===== config.mk =====
export PLATFORM = ihp-sg13g2
export DESIGN_NAME = uart_rx_os16_flat
export DESIGN_NICKNAME = d
export VERILOG_FILES = /design/src/rtl/uart_rx_os16_pkg.sv /design/src/rtl/uart_rx_os16_if.sv /design/src/rtl/uart_rx_os16_baud_tick.sv /design/src/rtl/uart_rx_os16.sv /design/src/flat_wrapper.sv
export SDC_FILE = /design/constraint.sdc
export NUM_CORES = 1
export LEC_CHECK = 0
export ABC_AREA = 1
export ABC_CLOCK_PERIOD_IN_PS = 1590
export BUFFER_PORTS_ARGS = -buffer_cell sg13g2_buf_1
export CORE_MARGIN = 25
export CORE_UTILIZATION = 50
export DETAILED_ROUTE_END_ITERATION = 8
export PLACE_DENSITY = 0.71
export SETUP_SLACK_MARGIN = 0.15
export SLEW_MARGIN = 20
export SYNTH_ARGS = -nofsm -noshare
export SYNTH_HDL_FRONTEND = slang
export SYNTH_SLANG_ARGS = --single-unit

===== constraint.sdc =====
create_clock -name sysclk -period 1.59 [get_ports sysclk]
set_input_delay 0.159 -clock sysclk [delete_from_list [all_inputs] [get_ports sysclk]]
set_output_delay 0.159 -clock sysclk [all_outputs]
set_load 0.005 [all_outputs]

===== src/rtl/uart_rx_os16_pkg.sv =====
// Shared constants, state encoding and helpers for the 16x oversampling UART receiver.
package uart_rx_os16_pkg;

    localparam int         DATA_WIDTH = 8;
    localparam int         OS_RATE    = 16;
    localparam logic [3:0] OS_MID     = 4'd7;
    localparam logic [3:0] OS_LAST    = 4'd15;

    typedef enum logic [1:0] {
        ST_IDLE  = 2'd0,
        ST_START = 2'd1,
        ST_DATA  = 2'd2,
        ST_STOP  = 2'd3
    } rx_state_t;

    function automatic logic maj3(input logic a, input logic b, input logic c);
        return (a & b) | (a & c) | (b & c);
    endfunction

endpackage


===== src/rtl/uart_rx_os16_if.sv =====
// Receiver-side control and byte handshake bundle.
interface uart_rx_os16_if;
    import uart_rx_os16_pkg::*;

    logic                  i_rx;
    logic                  i_rx_serial;
    logic                  i_rx_ack;
    logic [DATA_WIDTH-1:0] o_rx_byte;
    logic                  o_rx_d;
    logic                  o_rx_valid;
    logic                  o_frame_err;
    logic                  o_overrun;
    logic                  o_busy;

    modport master (
        output i_rx, i_rx_serial, i_rx_ack,
        input  o_rx_byte, o_rx_d, o_rx_valid, o_frame_err, o_overrun, o_busy
    );

    modport slave (
        input  i_rx, i_rx_serial, i_rx_ack,
        output o_rx_byte, o_rx_d, o_rx_valid, o_frame_err, o_overrun, o_busy
    );

endinterface


===== src/rtl/uart_rx_os16_baud_tick.sv =====
// Oversample tick generator: one-cycle tick every TICK_DIV sysclk cycles, phase reset by i_clr.
module uart_baud_tick #(
    parameter int TICK_DIV = 68
) (
    input  logic sysclk,
    input  logic rst_n,
    input  logic i_clr,
    output logic o_tick
);

    localparam int            CW   = (TICK_DIV > 1) ? $clog2(TICK_DIV) : 1;
    localparam logic [CW-1:0] LAST = CW'(TICK_DIV - 1);

    logic [CW-1:0] cnt;

    always_ff @(posedge sysclk or negedge rst_n) begin
        if (!rst_n)
            cnt <= '0;
        else if (i_clr || cnt == LAST)
            cnt <= '0;
        else
            cnt <= cnt + CW'(1);
    end

    assign o_tick = !i_clr && (cnt == LAST);

endmodule


===== src/rtl/uart_rx_os16.sv =====
// 8N1 UART receiver with 16x oversampling and 3-sample majority vote per bit.
module uart_rx_os16
    import uart_rx_os16_pkg::*;
#(
    parameter int CLK_FREQ = 125_000_000,
    parameter int BAUD     = 115200,
    parameter int TICK_DIV = (CLK_FREQ + BAUD * 8) / (BAUD * 16)
) (
    input  logic           sysclk,
    input  logic           rst_n,
    uart_rx_os16_if.slave  rx_if
);

    localparam int                OSW     = $clog2(OS_RATE);
    localparam int                BIW     = $clog2(DATA_WIDTH);
    localparam logic [OSW-1:0]    OS_S1   = OS_MID + 4'd1;
    localparam logic [OSW-1:0]    OS_DEC  = OS_MID + 4'd2;
    localparam logic [BIW-1:0]    BIT_END = BIW'(DATA_WIDTH - 1);

    rx_state_t             state, state_nx;
    logic                  sync1, rxs, rxs_d, fall;
    logic                  tick, clr_tick, decide, bit_end, maj;
    logic [OSW-1:0]        os;
    logic [BIW-1:0]        bit_idx;
    logic                  s7, s8;
    logic [DATA_WIDTH-1:0] shreg;
    logic                  busy, shift_en, good, bad;
    logic [DATA_WIDTH-1:0] rx_byte;
    logic                  rx_d, rx_valid, frame_err, overrun;

    // Synchronizers reset to 1 so release from reset never looks like a start edge.
    always_ff @(posedge sysclk or negedge rst_n) begin
        if (!rst_n) begin
            sync1 <= 1'b1;
            rxs   <= 1'b1;
            rxs_d <= 1'b1;
        end else begin
            sync1 <= rx_if.i_rx_serial;
            rxs   <= sync1;
            rxs_d <= rxs;
        end
    end

    assign fall = rxs_d & ~rxs;

    // Held clear while idle so the first tick lands TICK_DIV cycles after the start edge.
    assign clr_tick = (state == ST_IDLE);

    uart_baud_tick #(.TICK_DIV(TICK_DIV)) u_tick (
        .sysclk (sysclk),
        .rst_n  (rst_n),
        .i_clr  (clr_tick),
        .o_tick (tick)
    );

    assign decide  = tick && (os == OS_DEC);
    assign bit_end = tick && (os == OS_LAST);
    assign maj     = maj3(s7, s8, rxs);

    always_ff @(posedge sysclk or negedge rst_n) begin
        if (!rst_n)
            state <= ST_IDLE;
        else
            state <= state_nx;
    end

    always_comb begin
        state_nx = state;
        if (!rx_if.i_rx) begin
            state_nx = ST_IDLE;
        end else begin
            case (state)
                ST_IDLE:  if (fall) state_nx = ST_START;
                ST_START: begin
                    if (decide && maj)
                        state_nx = ST_IDLE;
                    else if (bit_end)
                        state_nx = ST_DATA;
                end
                ST_DATA:  if (bit_end && bit_idx == BIT_END) state_nx = ST_STOP;
                // Leaving at mid-stop lets a back-to-back start edge be caught.
                ST_STOP:  if (decide) state_nx = ST_IDLE;
                default:  state_nx = ST_IDLE;
            endcase
        end
    end

    always_comb begin
        busy     = (state != ST_IDLE);
        shift_en = 1'b0;
        good     = 1'b0;
        bad      = 1'b0;
        if (rx_if.i_rx) begin
            shift_en = (state == ST_DATA) && decide;
            good     = (state == ST_STOP) && decide && maj;
            bad      = (state == ST_STOP) && decide && !maj;
        end
    end

    always_ff @(posedge sysclk or negedge rst_n) begin
        if (!rst_n) begin
            os      <= '0;
            bit_idx <= '0;
            s7      <= 1'b1;
            s8      <= 1'b1;
            shreg   <= '0;
        end else begin
            if (state == ST_IDLE)
                os <= '0;
            else if (tick)
                os <= os + OSW'(1);

            if (state != ST_DATA)
                bit_idx <= '0;
            else if (bit_end)
                bit_idx <= bit_idx + BIW'(1);

            if (tick && os == OS_MID) s7 <= rxs;
            if (tick && os == OS_S1)  s8 <= rxs;

            if (shift_en)
                shreg <= {maj, shreg[DATA_WIDTH-1:1]};
        end
    end

    // A new byte wins over a same-cycle ack, and that ack also suppresses the overrun.
    always_ff @(posedge sysclk or negedge rst_n) begin
        if (!rst_n) begin
            rx_byte   <= '0;
            rx_d      <= 1'b0;
            rx_valid  <= 1'b0;
            frame_err <= 1'b0;
            overrun   <= 1'b0;
        end else begin
            rx_d      <= good;
            frame_err <= bad;
            overrun   <= good && rx_valid && !rx_if.i_rx_ack;
            if (good) begin
                rx_byte  <= shreg;
                rx_valid <= 1'b1;
            end else if (rx_if.i_rx_ack) begin
                rx_valid <= 1'b0;
            end
        end
    end

    assign rx_if.o_rx_byte   = rx_byte;
    assign rx_if.o_rx_d      = rx_d;
    assign rx_if.o_rx_valid  = rx_valid;
    assign rx_if.o_frame_err = frame_err;
    assign rx_if.o_overrun   = overrun;
    assign rx_if.o_busy      = busy;

endmodule


===== src/flat_wrapper.sv =====
// flat-port wrapper written by rule: the top's interface ports become plain ports
module uart_rx_os16_flat import uart_rx_os16_pkg::*;
#(
    parameter int CLK_FREQ = 125_000_000,
    parameter int BAUD     = 115200,
    parameter int TICK_DIV = (CLK_FREQ + BAUD * 8) / (BAUD * 16)
)
  (sysclk, rst_n, rx_if_i_rx, rx_if_i_rx_serial, rx_if_i_rx_ack, rx_if_o_rx_byte, rx_if_o_rx_d, rx_if_o_rx_valid, rx_if_o_frame_err, rx_if_o_overrun, rx_if_o_busy);
  uart_rx_os16_if rx_if_i ();
  input  logic sysclk;
  input  logic rst_n;
  input wire logic [$bits(rx_if_i.i_rx)-1:0] rx_if_i_rx;
  input wire logic [$bits(rx_if_i.i_rx_serial)-1:0] rx_if_i_rx_serial;
  input wire logic [$bits(rx_if_i.i_rx_ack)-1:0] rx_if_i_rx_ack;
  output wire logic [$bits(rx_if_i.o_rx_byte)-1:0] rx_if_o_rx_byte;
  output wire logic [$bits(rx_if_i.o_rx_d)-1:0] rx_if_o_rx_d;
  output wire logic [$bits(rx_if_i.o_rx_valid)-1:0] rx_if_o_rx_valid;
  output wire logic [$bits(rx_if_i.o_frame_err)-1:0] rx_if_o_frame_err;
  output wire logic [$bits(rx_if_i.o_overrun)-1:0] rx_if_o_overrun;
  output wire logic [$bits(rx_if_i.o_busy)-1:0] rx_if_o_busy;
  assign rx_if_i.i_rx = rx_if_i_rx;
  assign rx_if_i.i_rx_serial = rx_if_i_rx_serial;
  assign rx_if_i.i_rx_ack = rx_if_i_rx_ack;
  assign rx_if_o_rx_byte = rx_if_i.o_rx_byte;
  assign rx_if_o_rx_d = rx_if_i.o_rx_d;
  assign rx_if_o_rx_valid = rx_if_i.o_rx_valid;
  assign rx_if_o_frame_err = rx_if_i.o_frame_err;
  assign rx_if_o_overrun = rx_if_i.o_overrun;
  assign rx_if_o_busy = rx_if_i.o_busy;
  uart_rx_os16 #(.CLK_FREQ(CLK_FREQ), .BAUD(BAUD), .TICK_DIV(TICK_DIV)) u_core (.sysclk(sysclk), .rst_n(rst_n), .rx_if(rx_if_i));
endmodule

==> flow_summary.ini, run 1 <==
[power_and_ir_drop]
power_density_nw_per_um2 = 593
power_mw = 2.16
p_leak_nw = 187
ir_drop_mv = 2.77

[clock_network]
cts.clk_slew.worst_paths_ns = 0.04
clockRootBuffer = buf_4
cts_buffers = 9
tritoncts = done
clk_latency_ns = 0.22
cts_setup_buffers = 0
htree_num_levels = 3
cts_sinks = 41
cts.path.max_buffers = 2
cts_resized = 0
cts_hold_buf = 0

[min_path]
hp-class = in2reg

[synth]
synth_area_leaders = dfrbpq_1, nand2_1, o21ai_1
synth_cell_types = 23
synth_top_area_share = 0.602
yosys_most_used_dff = dfrbpq_1
synth_cells = 199
yosysTopAreaCell = dfrbpq_1
ys_top_cells_by_count = dfrbpq_1, nand2_1, inv_1, nor2_1, o21ai_1
synth_most_common_cell = dfrbpq_1
synthesis.nets = 204
synth_warnings = 1
syn-cell-area_um2 = 3340
yosysSeqAreaShare = 0.602
avgSynthCellArea_um2 = 16.8
synth-seq-cells = 41

[die]
die_h_um = 132
ios = 18
initial_core_util = 0.518
dieArea_um2 = 17300
core_um2 = 6440
row_count = 21
nWellTaps = 0
die_w_um = 132

[final_layout]
drive_gt1_frac = 0.0992
fin_nets = 242
n_antenna_cell = 0
area_growth_pct = 9.41
stdcell_area_um2 = 3650

[place]
pre_cts_ws_ns = 0.271
gp_congestion = 0.482
portBuffers = 17
postPlaceCellArea_um2 = 3470
dp_hpwl_mm = 3.57

[route]
wl_metal3_mm = 2.08
routed.top_layer = Metal4
drt_wl_total_mm = 4.61
wl_metal4_um = 62
drc = 0
drtAntennaViolNets = 0
post_drt_wl_per_cell_um = 19.0
vias_per_cell = 5.48
metal2Wirelength_mm = 2.47
first_iter_violations = 64
dr.pass1.iters = 4
vias = 1326

[run]
maxCapViolations = 0

[setup_path]
arrival_ns = 1.32
end_kind = flop
critPathMaxStageDelay_ns = 0.21
required_ns = 1.68
start_kind = flop
crit_path_max_fanout = 8
path_cells = nor2_2, nand2_1, nor2b_1, nand3_1, inv_2, nand3_1, buf_1, o21ai_1
crit_path_frequent_cell = nand3_1
crit_type = reg2reg
critPathSlowestCell = dfrbpq_1

[timing]
worst_pin_slew_ns = 0.233
tns_ns = 0
fin_crit_sh = 0.769
fmax_mhz = 818
drv_fanout = 0
rsz0062_at_grt = false
hold-worst-slack_ns = 0.0388
setup_viol = 0
fin_ws_ns = 0.367
finClkSkew_ns = 0.00337
hold_viol_final = 0
slew_headroom = 0.907
fin_crit_ns = 1.22
drv_slew = 0

[global_routing]
grt_pass1_wl_mm = 7.94
antenna_found_initial = 0
track_usage = 0.0405
grt_pass1_vias = 1406
grt_max_degree = 9
grt-ovfl-total = 0

[run_status]
status = finished clean
[cells in the final DEF (no fill, tap or decap), types with 2 or more instances in the layout]
cell and count:
nor2b_1 2, dfrbpq_1 41, buf_1 29, nand2_2 5, nor2_2 3, and2_1 2
nand2b_1 3, buf_4 9, nand2_1 33, nor3_1 14, a21oi_1 3, inv_1 33
nand3_1 10, nor2_1 25, o21ai_1 21
[kinds of logic after synthesis]
family,count (synthesis),synth area share
buffers and inverters,31,0.0701
AND/OR/NAND/NOR,101,0.253
multiplexers,1,0.00598
AO/OA/AOI/OAI,25,0.0691
flip-flops,41,0.602
[report_power, final]
part	internal (mW)	total, mW	switching, mW
combinational	0.0678	0.214	0.147
sequential	1.47	1.50	0.0315
clock	0.221	0.452	0.231
total	1.75	2.16	0.409
[final timing paths]
kind                       slack [ns]                   endpoint               from  cells past startpoint
max                              0.37  u_core.rx_if.o_rx_byte[4]       u_core.os[1]                      8
min                              0.04               u_core.sync1  rx_if_i_rx_serial                      2
max reg2reg                      0.37  u_core.rx_if.o_rx_byte[4]       u_core.os[1]                      8
min reg2reg                      0.19                 u_core.rxs       u_core.sync1                      0
max in group asynchronous        0.92   u_core.rx_if.o_frame_err              rst_n                      3
min in group asynchronous        0.24            u_core.shreg[4]              rst_n                      1
[sequential cells by signal, summed over array words and instances (netlist names), 2 cells and up]
register / flops
u_core.bit_idx: 3
u_core.os: 4
u_core.rx_if.o_rx_byte: 8
u_core.shreg: 8
u_core.state: 2
u_core.u_tick.cnt: 7
[worst max-delay path: cells and delay by family, from the launching register on]
family / cells / cell delay [ns]
AOI/OAI and AO/OA: 1 / 0.11
buffers and inverters: 2 / 0.24
DFF: 1 / 0.21
and+or+nand+nor: 5 / 0.52
[final cells by class]
class | count | area, µm²
multi-input combinational | 127 | 1090
clock inverter | 7 | 38.1
clock buffer | 9 | 131
fill | 349 | 2790
inverter | 28 | 160
timing repair buffer | 30 | 220
sequential | 41 | 2010
[metal layers]
metal,up-vias,global-route usage
Metal1,750,-
Metal2,566,0.0971
Metal3,10,0.0681
Metal4,0,0
Metal5,-,0
[metrics by stage]
step                      std cells   util
final                           242  0.567
after global routing            242  0.567
after CTS                       240  0.565
after detailed placement        224  0.538
after global placement          224  0.538
after floorplan                 199      -
(Power assumes the default switching activity.)
==> run 2, diff against run 1 <==
- ABC_CLOCK_PERIOD_IN_PS: 1590 -> 1300
- clock period: 1.59 -> 1.3 ns (I/O delays scaled with it)
==> run 2 against run 1 <==
Compared with the run above: final area is 5.4% higher; critical path depth rose by 2; clock power rose by 23%; sequential power increased by 23%; sequential share of layout area is 2.4 points lower; worst hold slack improved by 0.029 ns; clock-buffer cell count stayed put; critical path type unchanged; critical endpoint is now u_core.state[1].
==> flow_summary.ini, run 2 (synthesized netlist as in run 1, its figures left out) <==
[final_layout]
area_growth_pct = 15.3
final_common_cell = buf_1
stdcell_area_um2 = 3850
final_core_util = 0.597
final_cell_mix = buf_1, dfrbpq_1, inv_1, nand2_1, nor2_1
fin_nets = 260
drive_gt1_frac = 0.169
n_antenna_cell = 0

[global_routing]
grt_pass1_vias = 1431
grt-ovfl-total = 0
grt_max_degree = 9
grt_pass1_wl_mm = 8.04
track_usage = 0.0407
antenna_found_initial = 0

[setup_path]
crit_path_frequent_cell = nand2_1
path_cells = nor2_2, nand2_2, buf_1, nor3_2, nand3_1, buf_1, nand2_1, nand2_1, nand3_1, nand2_1
crit_type = reg2reg
end_kind = flop
crit_path_max_fanout = 4
critPathSlowestCell = dfrbpq_2
arrival_ns = 1.21
required_ns = 1.41
critPathMaxStageDelay_ns = 0.21
start_kind = flop

[route]
drt_wl_total_mm = 5.03
drtAntennaViolNets = 0
first_iter_violations = 124
vias = 1398
drc = 0
post_drt_wl_per_cell_um = 19.3
vias_per_cell = 5.38
dr.pass1.iters = 4

[clock_network]
tritoncts = done
clk_latency_ns = 0.22
htree_num_levels = 3
cts.path.max_buffers = 2
cts.clk_slew.worst_paths_ns = 0.05
cts_sinks = 41
cts_buffers = 9
clockRootBuffer = buf_4

[timing]
fin_ws_ns = 0.194
worst_pin_slew_ns = 0.228
finClkSkew_ns = 0.00338
slew_headroom = 0.909
drv_fanout = 0
drv_slew = 0
hold_viol_final = 0
tns_ns = 0
rsz0062_at_grt = true
fin_crit_sh = 0.851
fin_crit_ns = 1.11
fmax_mhz = 904
setup_viol = 0

[power_and_ir_drop]
swShare = 0.193
power_density_nw_per_um2 = 701
p_clk_frac = 0.206
ir_drop_mv = 6.97
seq_power_share = 0.681
power_mw = 2.70
p_leak_nw = 179
p_sw_mw = 0.520
pwr-share-comb = 0.112
cellInternalPower_mw = 2.18

[die]
dieArea_um2 = 17300
row_count = 21
core_um2 = 6440
nWellTaps = 0
ios = 18
die_h_um = 132
initial_core_util = 0.518
die_w_um = 132

[run]
maxCapViolations = 0

[place]
portBuffers = 17
pre_cts_ws_ns = 0.0711
dp_hpwl_mm = 3.72
postPlaceCellArea_um2 = 3510
gp_congestion = 0.489

[min_path]
hp-class = in2reg

[run_status]
status = finished clean
-- run 2: changes by cell type in the layout (fill, tap and decap cells not counted), moves of 3 or more --
cell | previous run | this run
buf_1 | 29 | 41
buf_2 | 1 | 5
dfrbpq_1 | 41 | 33
dfrbpq_2 | 0 | 8
nor2_1 | 25 | 22
nor2_2 | 3 | 6
-- run 2: power groups by stage --
stage | clock network (mW) | logic [mW] | registers, mW
final | 0.557 | 0.303 | 1.84
after CTS | 0.575 | 0.292 | 1.83
after floorplan | 0 | 0.183 | 1.84
after detailed placement | 0 | 0.266 | 1.85
after global routing | 0.617 | 0.347 | 1.84
after global placement | 0 | 0.264 | 1.85
-- run 2: path summary, 6_finish.rpt --
check                                     endpoint  cells after the start  slack (ns)                 start
max                                u_core.state[1]                     10        0.19  u_core.u_tick.cnt[2]
min                        u_core.rx_if.o_rx_valid                      2        0.07        rx_if_i_rx_ack
max reg2reg                        u_core.state[1]                     10        0.19  u_core.u_tick.cnt[2]
min reg2reg                             u_core.rxs                      0        0.20          u_core.sync1
max in group asynchronous          u_core.state[0]                      3        0.77                 rst_n
min in group asynchronous          u_core.shreg[5]                      1        0.17                 rst_n
-- run 2: worst max-delay path, delay by kind of cell, from the launching register on --
family	cells	cell delay [ns]
AND/OR/NAND/NOR	8	0.59
flip-flops	1	0.21
buffers and inverters	2	0.17
-- run 2: metrics by stage --
stage,hold WS (ns),cells
4_1_cts,0.0531,254
3_3_place_gp,0.186,229
6_report,0.0674,260
5_1_grt,0.0582,260
3_5_place_dp,0.189,229
2_1_floorplan,0.181,199
-- run 2: final cells by class --
class | instances | area (µm²)
clock inverters | 7 | 38.1
clock buffers | 9 | 131
fillers | 334 | 2590
multi-input cells | 127 | 1120
repair buffers | 48 | 374
flip-flops and latches | 41 | 2020
inverters | 28 | 161
-- run 2: repair_timing --
action / in CTS / in global routing
resized for setup: 6 / 13
setup buffers: 8 / 6
pin swaps: 4 / 7
endpoints found under the hold margin: 1 / 0
hold buffers: 1 / 0
cloned: 0 / 0
endpoints found under the setup margin: 10 / 23
-- run 2: per-layer routing --
layer | global-route usage | wire [µm]
Metal5 | 0 | 0
Metal4 | 0 | 79
Metal2 | 0.100 | 2670
Metal3 | 0.0663 | 2270
